## src/rtl/spi_pkg.sv

```systemverilog
// Shared definitions for the SPI slave controller: FSM encoding, mode bit
// positions inside the latched mode vector, and legal word-width bounds.
package spi_pkg;

  typedef enum logic {
    IDLE   = 1'b0,
    ACTIVE = 1'b1
  } spi_state_t;

  localparam int MODE_CPHA = 0;
  localparam int MODE_CPOL = 1;

  localparam int DATA_W_MIN = 4;
  localparam int DATA_W_MAX = 32;

endpackage

```

## src/rtl/spi_sync_edge.sv

```systemverilog
// Multi-flop synchroniser for an asynchronous pin with single-cycle rise and
// fall pulses derived from the synchronised level.
module spi_sync_edge #(
  parameter int   SYNC_STAGES = 2,
  parameter logic RST_VAL     = 1'b0
) (
  input  logic clk_i,
  input  logic rst_i,
  input  logic d_i,
  output logic rise_o,
  output logic fall_o
);

  logic [SYNC_STAGES-1:0] sync_p0;
  logic                   last_p1;

  always_ff @(posedge clk_i or posedge rst_i) begin
    if (rst_i) begin
      sync_p0 <= {SYNC_STAGES{RST_VAL}};
      last_p1 <= RST_VAL;
    end else begin
      sync_p0 <= {sync_p0[SYNC_STAGES-2:0], d_i};
      last_p1 <= sync_p0[SYNC_STAGES-1];
    end
  end

  // edge stage: compare settled level against its one-cycle-old copy
  assign rise_o = sync_p0[SYNC_STAGES-1] & ~last_p1;
  assign fall_o = ~sync_p0[SYNC_STAGES-1] & last_p1;

endmodule

```

## src/rtl/spi_slave_ctrl.sv

```systemverilog
// Oversampled SPI slave (all CPOL/CPHA modes) with TX holding and RX output
// registers. Define SPI_SLAVE_STATUS_EN for sticky overrun/underrun flags.
module spi_slave_ctrl
  import spi_pkg::*;
#(
  parameter int                DATA_W      = 8,
  parameter int                SYNC_STAGES = 2,
  parameter logic [DATA_W-1:0] TX_FILL     = '0
) (
  input  logic              clk_i,
  input  logic              rst_i,
  input  logic              cpol_i,
  input  logic              cpha_i,
  input  logic [DATA_W-1:0] tx_data_bi,
  input  logic              tx_load_i,
  output logic              tx_ready_o,
  output logic [DATA_W-1:0] rx_data_bo,
  output logic              rx_valid_o,
  input  logic              rx_ack_i,
  output logic              busy_o,
`ifdef SPI_SLAVE_STATUS_EN
  input  logic              status_clr_i,
  output logic              rx_overrun_o,
  output logic              tx_underrun_o,
`endif
  output logic              spi_miso_o,
  input  logic              spi_mosi_i,
  input  logic              spi_sclk_i,
  input  logic              spi_cs_i
);

  localparam int                CNT_W    = $clog2(DATA_W + 1);
  localparam logic [CNT_W-1:0]  CNT_LAST = CNT_W'(DATA_W - 1);

  if (DATA_W < DATA_W_MIN || DATA_W > DATA_W_MAX) begin : g_bad_width
    $error("spi_slave_ctrl: DATA_W out of range");
  end

  spi_state_t        state, state_nxt;
  logic [1:0]        mode_q;
  logic [DATA_W-1:0] sr;
  logic [DATA_W-1:0] tx_hold;
  logic [CNT_W-1:0]  bit_cnt;
  logic              bit_buf, skip_first, reload_pend;
  logic              sclk_rise, sclk_fall, cs_rise, cs_fall;
  logic [SYNC_STAGES-1:0] mosi_sync_p0;
  logic              mosi_s, lead, trail, smp_edge, sft_edge;
  logic              start, smp, sft, complete, reload, consume, load_acc;
  logic [DATA_W-1:0] load_val;

  spi_sync_edge #(.SYNC_STAGES(SYNC_STAGES), .RST_VAL(1'b0)) u_sclk_sync (
    .clk_i (clk_i), .rst_i (rst_i), .d_i (spi_sclk_i),
    .rise_o(sclk_rise), .fall_o(sclk_fall)
  );

  spi_sync_edge #(.SYNC_STAGES(SYNC_STAGES), .RST_VAL(1'b1)) u_cs_sync (
    .clk_i (clk_i), .rst_i (rst_i), .d_i (spi_cs_i),
    .rise_o(cs_rise), .fall_o(cs_fall)
  );

  // MOSI has the same depth as SCLK so it lines up with the detected edge
  always_ff @(posedge clk_i or posedge rst_i) begin
    if (rst_i) mosi_sync_p0 <= '0;
    else       mosi_sync_p0 <= {mosi_sync_p0[SYNC_STAGES-2:0], spi_mosi_i};
  end
  assign mosi_s = mosi_sync_p0[SYNC_STAGES-1];

  assign lead     = mode_q[MODE_CPOL] ? sclk_fall : sclk_rise;
  assign trail    = mode_q[MODE_CPOL] ? sclk_rise : sclk_fall;
  assign smp_edge = mode_q[MODE_CPHA] ? trail : lead;
  assign sft_edge = mode_q[MODE_CPHA] ? lead  : trail;

  always_ff @(posedge clk_i or posedge rst_i) begin
    if (rst_i) state <= IDLE;
    else       state <= state_nxt;
  end

  always_comb begin
    state_nxt = state;
    start     = 1'b0;
    smp       = 1'b0;
    sft       = 1'b0;
    case (state)
      IDLE: begin
        if (cs_fall) begin
          state_nxt = ACTIVE;
          start     = 1'b1;
        end
      end
      ACTIVE: begin
        smp = smp_edge;
        sft = sft_edge & ~cs_rise;
        if (cs_rise) state_nxt = IDLE;
      end
      default: state_nxt = IDLE;
    endcase
  end

  assign complete = smp & (bit_cnt == CNT_LAST);
  assign reload   = sft & ~skip_first & reload_pend;
  assign consume  = (start | reload) & ~tx_ready_o;
  assign load_acc = tx_load_i & (tx_ready_o | consume);
  assign load_val = tx_ready_o ? TX_FILL : tx_hold;

  always_ff @(posedge clk_i or posedge rst_i) begin
    if (rst_i) begin
      mode_q      <= '0;
      sr          <= '0;
      bit_cnt     <= '0;
      bit_buf     <= 1'b0;
      skip_first  <= 1'b0;
      reload_pend <= 1'b0;
      tx_hold     <= '0;
      tx_ready_o  <= 1'b1;
      rx_data_bo  <= '0;
      rx_valid_o  <= 1'b0;
    end else begin
      if (start) begin
        mode_q[MODE_CPOL] <= cpol_i;
        mode_q[MODE_CPHA] <= cpha_i;
        sr                <= load_val;
        bit_cnt           <= '0;
        skip_first        <= cpha_i;
        reload_pend       <= 1'b0;
      end
      if (smp) begin
        bit_buf <= mosi_s;
        bit_cnt <= complete ? '0 : bit_cnt + 1'b1;
      end
      if (complete) begin
        reload_pend <= 1'b1;
        rx_data_bo  <= {sr[DATA_W-2:0], mosi_s};
      end
      if (sft) begin
        if (skip_first) begin
          skip_first <= 1'b0;
        end else if (reload_pend) begin
          sr          <= load_val;
          reload_pend <= 1'b0;
        end else begin
          sr <= {sr[DATA_W-2:0], bit_buf};
        end
      end
      if (load_acc) tx_hold <= tx_data_bi;
      tx_ready_o <= load_acc ? 1'b0 : (consume ? 1'b1 : tx_ready_o);
      rx_valid_o <= complete ? 1'b1 : (rx_ack_i ? 1'b0 : rx_valid_o);
    end
  end

  assign busy_o     = (state == ACTIVE);
  assign spi_miso_o = (state == ACTIVE) & sr[DATA_W-1];

`ifdef SPI_SLAVE_STATUS_EN
  logic fill_load;
  assign fill_load = (start | reload) & tx_ready_o;

  always_ff @(posedge clk_i or posedge rst_i) begin
    if (rst_i) begin
      rx_overrun_o  <= 1'b0;
      tx_underrun_o <= 1'b0;
    end else begin
      if (status_clr_i) begin
        rx_overrun_o  <= 1'b0;
        tx_underrun_o <= 1'b0;
      end
      if (complete && rx_valid_o) rx_overrun_o  <= 1'b1;
      if (fill_load)              tx_underrun_o <= 1'b1;
    end
  end
`endif

endmodule

```

## config.mk

```make
export PLATFORM = ihp-sg13g2
export DESIGN_NAME = spi_slave_ctrl
export DESIGN_NICKNAME = d
export VERILOG_FILES = /design/src/rtl/spi_pkg.sv /design/src/rtl/spi_sync_edge.sv /design/src/rtl/spi_slave_ctrl.sv
export SDC_FILE = /design/constraint.sdc
export NUM_CORES = 1
export LEC_CHECK = 0
export BUFFER_PORTS_ARGS = -buffer_cell sg13g2_buf_1
export CAP_MARGIN = 10
export CORE_UTILIZATION = 51
export DETAILED_ROUTE_END_ITERATION = 12
export HOLD_SLACK_MARGIN = 0.03
export PLACE_DENSITY = 0.78
export SLEW_MARGIN = 30
export SYNTH_ARGS = -nofsm -noshare
export SYNTH_HDL_FRONTEND = slang
export SYNTH_SLANG_ARGS = --single-unit
```

## constraint.sdc

```tcl
create_clock -name clk_i -period 1.02 [get_ports clk_i]
set_clock_uncertainty 0.05 [all_clocks]
set_input_delay 0.102 -clock clk_i [delete_from_list [all_inputs] [get_ports clk_i]]
set_output_delay 0.102 -clock clk_i [all_outputs]
set_load 0.01 [all_outputs]
```

# == Word-level counts from Yosys, hierarchy flattened ==
# Index checks and enable logic that the tools add are counted.
# totals
register_bits,44
input_bits,17
out_inout_bits,12
# classes
add_sub_neg,1
n_eq_ne,1
muxes,30
n_bitwise,21
reduce_logical,3
# ops
op,count
$mux 8,5
$mux 1,21
$mux 4,3
$and 1x1->1,11
$not 1->1,8
$reduce_bool 2->1,3
$add 4x1->4 const B,1
$eq 4x3->1 const B,1
$or 1x1->1,2
$pmux 1 s2,1

# == Longest topological paths before layout ==
# Gate-level depths: netlist of the first run.
# depth
word_depth,13
depth_mapped,6

# == Modules after synthesis ==
# Synthesis of the first run repeated with hierarchy kept, for this count alone.
# hier_totals
hier_cells,181
hier_area_um2,3625.1
# modules_own_cells
mod,instances,cells_per_inst,area_per_inst_um2,seq_area_each_um2
spi_slave_ctrl,1,168,3278.5,1861.6
spi_sync_edge (u_cs_sync),1,7,176.0,147.0
spi_sync_edge (u_sclk_sync),1,6,170.6,147.0

# == Worst setup path before layout of the first run ==
# No wires, ideal clock.
# synth_path
path_type,reg2reg
startpoint,reg mode_q[1]
endpoint,reg tx_hold[6]
arrival_time_ns,0.950
required_ns,0.848
slack_ns,-0.101
stages_incl_launch_ff,7
n_path_buf,2
synth_period_minus_slack_ns,1.121
path_cell_list,dfrbpq_1 > xnor2_1 > mux2_1 > buf_8 > a22oi_1 > buf_4 > mux2_1
# synth_between
elab_chain_cells,10
word_cells_on_any_way,11
classes_between,4 x mux; 7 x bitwise
# synth_lines
element,line,rtl
from (decl),spi_slave_ctrl.sv:40,logic [1:0] mode_q;
"from (signal, indexed assignment)",spi_slave_ctrl.sv:119,mode_q[MODE_CPOL] <= cpol_i;
"from (signal, indexed assignment)",spi_slave_ctrl.sv:120,mode_q[MODE_CPHA] <= cpha_i;
$mux 1 (on tied branches),"spi_slave_ctrl.sv:69, spi_slave_ctrl.sv:68",
$mux 1 (*),spi_slave_ctrl.sv:71,assign sft_edge = mode_q[MODE_CPHA] ? lead : trail;
$and 1x1->1 (*),spi_slave_ctrl.sv:92,sft = sft_edge & ~cs_rise;
$mux 1 (*),spi_slave_ctrl.sv:83,case (state)
$and 1x1->1 (*) (2 in series),spi_slave_ctrl.sv:100,assign reload = sft & ~skip_first & reload_pend;
$or 1x1->1 (*),spi_slave_ctrl.sv:101,assign consume = (start | reload) & ~tx_ready_o;
$and 1x1->1 (*),spi_slave_ctrl.sv:101,
$or 1x1->1 (*),spi_slave_ctrl.sv:102,assign load_acc = tx_load_i & (tx_ready_o | consume);
$and 1x1->1 (*),spi_slave_ctrl.sv:102,
to (signal assigned),spi_slave_ctrl.sv:144,if (load_acc) tx_hold <= tx_data_bi;
to (decl),spi_slave_ctrl.sv:42,logic [DATA_W-1:0] tx_hold;
# Every way passes the cells marked *; elsewhere a longest branch is shown, timed or not.
# A chain may end at the register's enable or synchronous reset.

# == Worst setup path in the final report of the first run ==
# layout_path
startpoint,reg mode_q[1]
endpoint,reg tx_hold[2]
# The elaborated chain is that of the path after synthesis.

==> impl_metrics.tcl, run 1 <==
set metrics [dict create \
    nets 282 \
    synth_area_leaders "dfrbpq_1 60%, mux2_1 11%, a221oi_1 4.0%" \
    taps 0 \
    drv_cap 0 \
    r2r-start "mode_q[1]" \
    violations "negative setup slack" \
    worst-r2r-cell-count 5 \
    grt_max_degree 9 \
    start_util_pct 54.4 \
    slowest_delay_ns 0.23 \
    hp-class "in2async" \
    n_fill_cell 305 \
    tightest_slew_ns 0.199 \
    cp-start-kind "register" \
    viasPerCell 5.54 \
    min_period_ns 1.12 \
    required_ns 1.08 \
    yosys.area.top_type "dfrbpq_1" \
    gp_congestion 0.470 \
    synth.top_cells.by_count "44 x dfrbpq_1, 21 x mux2_1, 20 x nand2_1" \
    power.leakage_nw 161 \
    area_growth_pct 27.4 \
    die_x_um 119 \
    die_h_um 119 \
    worstPathCellList "xnor2_1, mux2_2, a22oi_1, buf_8, mux2_1" \
    p_sw_mw 0.805 \
    cts.sinks 44 \
    p_comb_share_pct 16.2 \
    crit_type "reg2reg" \
    grt_pass1_vias 1489 \
    cts_made_buffers 9 \
    routed_wl_mm 5.40 \
    clockPowerShare_pct 17.0 \
    vias 1497 \
    clkLatencyLatePin_ns 0.23 \
    clockRootBuffer "buf_4" \
    synth.most_common_cell "dfrbpq_1" \
    syn_area_um2 3610 \
    syn_avg_cell_area_um2 20.4 \
    synth_warnings 1 \
    rows 21 \
    hold_ws_ns 0.102 \
    synth.distinct_cells 30 \
    crit_buf_inv 1 \
    overflow 0 \
    drive_gt1_share_pct 15.9 \
    dominantRegCellSynth "dfrbpq_1" \
    post-synth-top-area-fraction_pct 59.8 \
    fin_ws_ns -0.101 \
    rsz0062_at_grt "true" \
    grt_use_total_pct 5.58 \
    synth_nets 194 \
    cts_tree "built" \
    dp_hpwl_mm 4.07 \
    fmax_ghz 0.892 \
    worst-r2r-setup-slack_ns -0.10 \
    stdcell_count 270 \
    hold_viol 0 \
    synth_cells 177 \
    dp.cells 232 \
    post-route-period-util_pct 110 \
    crit_path_max_fanout 8 \
    slew_headroom_pct 92.1 \
    setup_violations 30 \
    wl_per_cell_um 20.0 \
    drt_iter0_drc 77 \
    swShare_pct 18.5 \
    core_um2 6630 \
    cp_slowest_cell "mux2_2" \
    critPathTopFamily "multiplexers" \
    endpoint_kind "register" \
    ant_nets 0 \
    reg2reg_to "tx_hold[2]" \
    powerDensity_nw_per_um2 947 \
    fin_tns_setup_ns -1.98 \
    drv_fanout 0 \
    antenna_found_initial 0 \
    status "complete, but fails checks" \
    antennaDiodeCount 0 \
    clkTransAtPathRegs_ns 0.04 \
    power_frac_seq_pct 66.8 \
    cts-root-to-sink-buffers 2 \
    yosysSeqAreaShare_pct 59.8 \
    vdd_drop_max_uv 10700 \
    ys_ff_latch 44 \
    grt_pass1_wl_mm 8.70 \
    place_ws_ns -0.0961 \
    p_int_mw 3.55 \
    port_buffers 28 \
    dr.pass1.iters 5 \
    maxSlewViolCount 0 \
    htreeDepth 3 \
    ioPinCount 29 \
    arrival_ns 1.18 \
    drc 0 \
    dieArea_um2 14200 \
]
-- cell type report --
type,count,area [um2],area share [%]
clock buffer,12,152,3.32
timing repair buffer,86,878,19.1
inverter,17,96.2,2.09
multi-input combinational,107,1280,27.9
sequential,44,2160,47.1
clock inverter,4,21.8,0.474
-- state kept, by name, indices dropped and copies added, names as in the netlist --
signal               cells
u_sclk_sync.last_p1      1
u_cs_sync.last_p1        1
rx_data_bo               8
mode_q                   2
tx_hold                  8
u_sclk_sync.sync_p0      2
u_cs_sync.sync_p0        2
reload_pend              1
mosi_sync_p0             2
skip_first               1
bit_buf                  1
busy_o                   1
tx_ready_o               1
sr                       8
rx_valid_o               1
bit_cnt                  4
-- power groups by stage --
stage	sequential, mW	combinational, mW	clock [mW]
detailed placement	2.94	0.616	0
floorplan	2.90	0.459	0
global placement	2.93	0.603	0
CTS	2.91	0.678	0.759
global route	2.95	0.780	0.823
finish	2.91	0.703	0.740
-- timing repair --
action                                  in CTS  in global routing
pin swaps                                    5                  5
endpoints found under the setup margin      30                 35
gates cloned                                 0                  0
gates resized for setup                      7                 12
setup buffers                                4                  4
hold buffers                                14                  1
hold endpoints to repair                    14                  1
-- cell usage in the layout (no fill, tap or decap), drive strengths merged --
cell type    instances
buf                 83
dfrbpq              44
mux2                22
inv                 21
nand2               20
dlygate4sd3         15
and2                12
a221oi              10
o21ai               10
nor2                 6
a21oi                4
nand2b               3
a21o                 3
nor2b                3
xnor2                2
a22oi                2
and3                 2
nand3                2
nor4                 2
and4                 2
xor2                 1
nand4                1
-- how the worst max path moves through the flow --
stage / slack (ns) / from / end / cells past startpoint
after floorplan: -0.08 / mode_q[0] / tx_hold[6] / 6
after global placement: -0.05 / mode_q[0] / tx_hold[3] / 5
after detailed placement: -0.1 / mode_q[0] / tx_hold[3] / 5
after CTS: -0.10 / mode_q[1] / tx_hold[2] / 5
after global routing: -0.17 / mode_q[0] / rx_valid_o / 6
final: -0.10 / mode_q[1] / tx_hold[2] / 5
-- kinds of logic (layout without fill, tap and decap cells) --
| family | Yosys count | after routing | share of synthesized area, % |
|---|---|---|---|
| DFF | 44 | 44 | 59.8 |
| muxes | 22 | 22 | 11.1 |
| and+or+nand+nor | 53 | 53 | 13.1 |
| buffers and inverters | 26 | 119 | 5.44 |
| AOI/OAI and AO/OA | 29 | 29 | 9.36 |
| xor gates and xnor gates | 3 | 3 | 1.21 |
-- worst register-to-register path, stage delays in order (launching register included) --
cell	delay [ns]
dfrbpq_2	0.20
xnor2_1	0.12
mux2_2	0.23
a22oi_1	0.13
buf_8	0.12
mux2_1	0.15
-- layer usage --
metal   routed length, um  part of all wire (%)  GRT usage, %
Metal2               2860                    53          14.1
Metal3               2400                    45          8.74
Metal4                133                   2.5         0.134
Metal5                  0                     0             0
-- stage by stage --
stage                     util, %  area [um2]  power (mW)
after floorplan                 -        3630        3.36
after global placement       60.9        4040        3.54
after detailed placement     60.9        4040        3.56
after CTS                    67.8        4500        4.35
after global routing         69.3        4590        4.55
final                        69.3        4590        4.35
No activity file was read; power rests on OpenSTA's default activity.
==> inputs of run 2 (changes only) <==
CORE_UTILIZATION = 55   (was 51)
PLACE_DENSITY = 0.8   (was 0.78)
clock period = 1.3 ns   (was 1.02 ns; I/O delays follow)
==> run 2 against run 1 <==
  * The flow now finishes without violations
  * Wire length up 3.9%
  * Via count is 3.4% lower
  * Hold slack lost 0.062 ns
  * Count of clock-buffer cells in the layout decreased by 3
  * Non-clock buffer count decreased by 33
  * Register-to-register slack better by 0.21 ns
  * Utilization decreased by 4.8 points
  * Clock power down 25%
  * Critical path depth unchanged
  * Critical endpoint is now sr[7]
  * Highest routed layer unchanged
==> impl_metrics.tcl, run 2 (same netlist as run 1, synthesis figures left out) <==
set metrics [dict create \
    place_ws_ns 0.106 \
    metal3_length_mm 2.32 \
    dieArea_um2 13400 \
    antennaDiodeCount 0 \
    vias 1446 \
    dp_hpwl_mm 4.39 \
    required_ns 1.34 \
    tightest_slew_ns 0.266 \
    setup_violations 0 \
    cp-start-kind "register" \
    reg2reg_to "sr[7]" \
    swShare_pct 19.3 \
    grt_pass1_vias 1447 \
    n_fill_cell 308 \
    maxSlewViolCount 0 \
    cts_made_buffers 9 \
    hold_depth 2 \
    overflow 0 \
    power_frac_seq_pct 69.2 \
    rows 21 \
    nets 249 \
    top_layer "Metal4" \
    wl_per_cell_um 24.0 \
    fin_tns_setup_ns 0 \
    taps 0 \
    viasPerCell 6.18 \
    drc 0 \
    dr.pass1.iters 4 \
    p_int_mw 2.68 \
    reg_top3 "rx_data_bo (8), sr (8), tx_hold (8)" \
    crit_type "reg2reg" \
    grt_pass1_wl_mm 8.93 \
    worst-r2r-cell-count 5 \
    min_period_ns 1.20 \
    worst-r2r-setup-slack_ns 0.10 \
    grt_max_degree 9 \
    ant_nets 0 \
    port_buffers 28 \
    final_common_cell "dfrbpq_1" \
    status "finished, final reports clean" \
    antenna_found_initial 0 \
    vdd_drop_max_uv 5650 \
    die_h_um 116 \
    routed_wl_mm 5.61 \
    powerDensity_nw_per_um2 805 \
    final_cell_mix "44 x dfrbpq_1, 40 x buf_1, 21 x inv_1, 21 x mux2_1, 20 x nand2_1" \
    endpoint_kind "register" \
    clkTransAtPathRegs_ns 0.05 \
    post-route-period-util_pct 91.9 \
    gp_congestion 0.502 \
    worstHoldStart "tx_data_bi[6]" \
    hold_viol 0 \
    drive_gt1_share_pct 9.40 \
    grt_use_total_pct 6.04 \
    slew_headroom_pct 89.4 \
    clockPowerShare_pct 16.7 \
    wl_metal2_mm 2.93 \
    cts.sinks 44 \
    area_growth_pct 14.5 \
    fmax_ghz 0.837 \
    r2r-start "u_cs_sync.sync_p0[1]" \
    clockRootBuffer "buf_4" \
    drv_fanout 0 \
    power.leakage_nw 167 \
    hp-class "in2reg" \
    crit_path_max_fanout 8 \
    htreeDepth 3 \
    arrival_ns 1.23 \
    cts_tree "built" \
    clkLatencyLatePin_ns 0.23 \
    cts-root-to-sink-buffers 2 \
    drv_cap 0 \
    drt_iter0_drc 153 \
    hold_end "tx_hold[6]" \
    p_comb_share_pct 14.2 \
    ioPinCount 29 \
    fin_ws_ns 0.105 \
    core_um2 6400 \
    rsz0062_at_grt "false" \
    route.metal4.wl_um 350 \
    die_x_um 116 \
    start_util_pct 56.3 \
    p_sw_mw 0.641 \
]
## run 2: how the worst max path moves through the flow
stage,start,endpoint,slack (ns),depth (start not counted)
floorplan,rst_i,bit_buf,0.14,1
global placement,mode_q[1],rx_data_bo[4],0.17,5
detailed placement,mode_q[1],sr[0],0.11,5
CTS,mode_q[1],sr[4],0.06,5
global route,mode_q[1],sr[4],0.009,5
finish,u_cs_sync.sync_p0[1],sr[7],0.10,5
## run 2: what timing repair did
action | CTS | global route
endpoints found under the hold margin | 4 | 3
setup buffers | 0 | 3
setup endpoints to repair | 0 | 3
hold buffers | 4 | 3
gates resized for setup | 0 | 1
## run 2: stage by stage
| stage | util (%) | hold WS, ns | instances | cell area [um2] | power [mW] |
|---|---|---|---|---|---|
| 6_report | 64.5 | 0.0403 | 234 | 4130 | 3.32 |
| 5_1_grt | 64.5 | 0.0345 | 234 | 4130 | 3.46 |
| 4_1_cts | 63.4 | 0.0343 | 228 | 4060 | 3.33 |
| 3_5_place_dp | 59.9 | 0.138 | 211 | 3840 | 2.77 |
| 3_3_place_gp | 59.9 | 0.137 | 211 | 3840 | 2.72 |
| 2_1_floorplan | - | 0.112 | 177 | 3610 | 2.63 |
## run 2: layout make-up
| type | count | area, um2 | share of cell area (%) |
|---|---|---|---|
| inverters | 17 | 92.5 | 2.24 |
| clock inverters | 4 | 21.8 | 0.527 |
| multi-input cells | 107 | 1250 | 30.4 |
| clock buffers | 9 | 131 | 3.16 |
| repair buffers | 53 | 474 | 11.5 |
| flip-flops and latches | 44 | 2160 | 52.2 |
## run 2: worst max-delay path, cell delays in order, from the launching register on
cell and delay, ns:
dfrbpq_1 0.26, nor2b_1 0.10, nor2_1 0.24, a21oi_2 0.19
buf_1 0.10, a221oi_1 0.13
## run 2: power groups by stage
stage	Clock, mW	Combinational [mW]	Sequential, mW
after detailed placement	0	0.446	2.32
after global routing	0.615	0.520	2.33
after global placement	0	0.415	2.31
after CTS	0.568	0.458	2.30
after floorplan	0	0.355	2.28
final	0.553	0.471	2.30
## run 2: routing by layer
metal | vias to the layer above | GRT usage, %
Metal1 | 757 | -
Metal2 | 637 | 16.2
Metal5 | - | 0
Metal4 | 0 | 0.281
Metal3 | 52 | 8.69
==> inputs of run 3 (changes only) <==
SYNTH_HIERARCHICAL = 1   (was not set)
clock period = 1.4 ns   (was 1.3 ns; I/O delays follow)
==> run 3 against run 2 <==
  * Utilization rose by 0.74 points
  * Worst setup slack improved by 0.085 ns
  * Critical path depth did not move
  * Cell count up 3.8%
  * Flip-flop and latch count stayed put
  * Sequential power down 5%
  * Synthesized area grew 0.55%
  * Critical endpoint is now tx_hold[1]
==> impl_metrics.tcl, run 3 <==
set metrics [dict create \
    status "finished, final reports clean" \
    endpoint_kind "register" \
    cts_made_buffers 9 \
    synth_cells 181 \
    synth.most_common_cell "dfrbpq_1" \
    routed_wl_mm 5.31 \
    wl_per_cell_um 21.8 \
    drv_cap 0 \
    dpl_cell_area_um2 3910 \
    vias 1422 \
    synth.distinct_cells 25 \
    postCtsSetupBuffers 0 \
    overflow 0 \
    post-synth-top-area-fraction_pct 59.5 \
    ioPinCount 29 \
    cts-root-to-sink-buffers 2 \
    setup_violations 0 \
    powerDensity_nw_per_um2 761 \
    port_buffers 28 \
    fin_tns_setup_ns 0 \
    required_ns 1.46 \
    cts.sinks 44 \
    wl_metal2_mm 2.84 \
    fmax_ghz 0.826 \
    dieArea_um2 13500 \
    hp-class "in2reg" \
    route.metal4.wl_um 118 \
    yosys.area.top_type "dfrbpq_1" \
    report.power.total_mw 3.18 \
    final_cell_mix "48 x buf_1, 44 x dfrbpq_1, 24 x mux2_1" \
    stdcell_count 243 \
    drv_fanout 0 \
    clockRootBuffer "buf_4" \
    hold_viol 0 \
    slew_headroom_pct 90.6 \
    hold_depth 2 \
    tightest_slew_ns 0.236 \
    post-route-period-util_pct 86.4 \
    antenna_found_initial 0 \
    worst-r2r-cell-count 5 \
    arrival_ns 1.27 \
    worstHoldStart "tx_data_bi[0]" \
    area_growth_pct 15.2 \
    dominantRegCellSynth "dfrbpq_1" \
    cts-hold-fix-buffers 4 \
    drc 0 \
    ctsResizeCount 0 \
    min_period_ns 1.21 \
    core_um2 6400 \
    finish.utilization_pct 65.2 \
    synth_warnings 5 \
    grt_max_degree 9 \
    synth_area_leaders "dfrbpq_1 59%, mux2_1 12%, nand3_1 4.3%" \
    grt_use_total_pct 5.83 \
    viasPerCell 5.85 \
    hold_end "tx_hold[0]" \
    drive_gt1_share_pct 5.76 \
    syn_area_um2 3630 \
    worst-r2r-setup-slack_ns 0.19 \
    clkLatencyLatePin_ns 0.23 \
    cp-start-kind "register" \
    rsz0062_at_grt "false" \
    taps 0 \
    metal3_length_mm 2.35 \
    grt_pass1_wl_mm 8.71 \
    crit_path_max_fanout 8 \
    vdd_drop_max_uv 6090 \
    rows 21 \
    clkTransAtPathRegs_ns 0.04 \
    htreeDepth 3 \
    die_h_um 116 \
    final_common_cell "buf_1" \
    dr.pass1.iters 4 \
    ant_nets 0 \
    syn_avg_cell_area_um2 20.0 \
    final_cell_area_um2 4170 \
    grt_pass1_vias 1464 \
    dp.cells 223 \
    cts_tree "built" \
    reg2reg_to "tx_hold[1]" \
    synth.top_cells.by_count "44 x dfrbpq_1, 24 x mux2_1, 17 x nand3_1" \
    synth_nets 198 \
    ys_ff_latch 44 \
    dp_hpwl_mm 4.15 \
    start_util_pct 56.6 \
    die_x_um 116 \
    yosysSeqAreaShare_pct 59.5 \
    antennaDiodeCount 0 \
    nets 258 \
    power.leakage_nw 160 \
    r2r-start "mode_q[1]" \
    drt_iter0_drc 55 \
    maxSlewViolCount 0 \
    crit_type "reg2reg" \
    gp_congestion 0.480 \
    reg_top3 "rx_data_bo (8), sr (8), tx_hold (8)" \
]
==> run 3: worst max-delay path by stage <==
stage / start / to / slack [ns] / cells after the start
6_report: mode_q[1] / tx_hold[1] / 0.19 / 5
5_1_grt: mode_q[1] / tx_hold[1] / 0.12 / 5
4_1_cts: mode_q[1] / tx_hold[1] / 0.19 / 5
3_5_place_dp: mode_q[1] / tx_hold[1] / 0.20 / 5
3_3_place_gp: mode_q[0] / tx_hold[5] / 0.23 / 5
2_1_floorplan: mode_q[1] / tx_hold[0] / 0.29 / 6
==> run 3: final cells by class <==
type	count	area, um2
Multi-Input combinational cell	112	1280
Timing Repair Buffer	60	508
Inverter	14	76.2
Fill cell	318	2230
Clock buffer	9	131
Clock inverter	4	21.8
Sequential cell	44	2160
==> run 3: worst max-delay path, stage by stage (launching register included) <==
cell	delay, ns
dfrbpq_1	0.20
xnor2_1	0.14
mux2_1	0.26
a22oi_1	0.10
buf_2	0.16
mux2_1	0.19
==> run 3: routing by layer <==
| layer | up-vias | GRT usage, % | part of all wire [%] |
|---|---|---|---|
| Metal1 | 788 | - | - |
| Metal2 | 616 | 15.3 | 54 |
| Metal3 | 18 | 8.82 | 44 |
| Metal4 | 0 | 0.105 | 2.2 |
| Metal5 | - | 0 | 0 |
==> run 3: cell families after synthesis <==
logic type	Yosys count	share of synthesized area [%]
mux	24	12.0
compound gates	22	6.25
buf+inv	25	5.16
flops	44	59.5
xor+xnor	1	0.400
simple gates	65	16.7
==> run 3: report_power, final <==
part | total [mW] | switching, mW | internal (mW)
clock network | 0.512 | 0.268 | 0.244
registers | 2.19 | 0.134 | 2.05
logic | 0.475 | 0.223 | 0.251
==> run 3: stage by stage <==
step           hold slack (ns)  setup slack [ns]
3_3_place_gp             0.135             0.229
5_1_grt                 0.0309             0.120
4_1_cts                 0.0366             0.185
6_report                0.0502             0.190
2_1_floorplan            0.122             0.285
3_5_place_dp             0.134             0.200
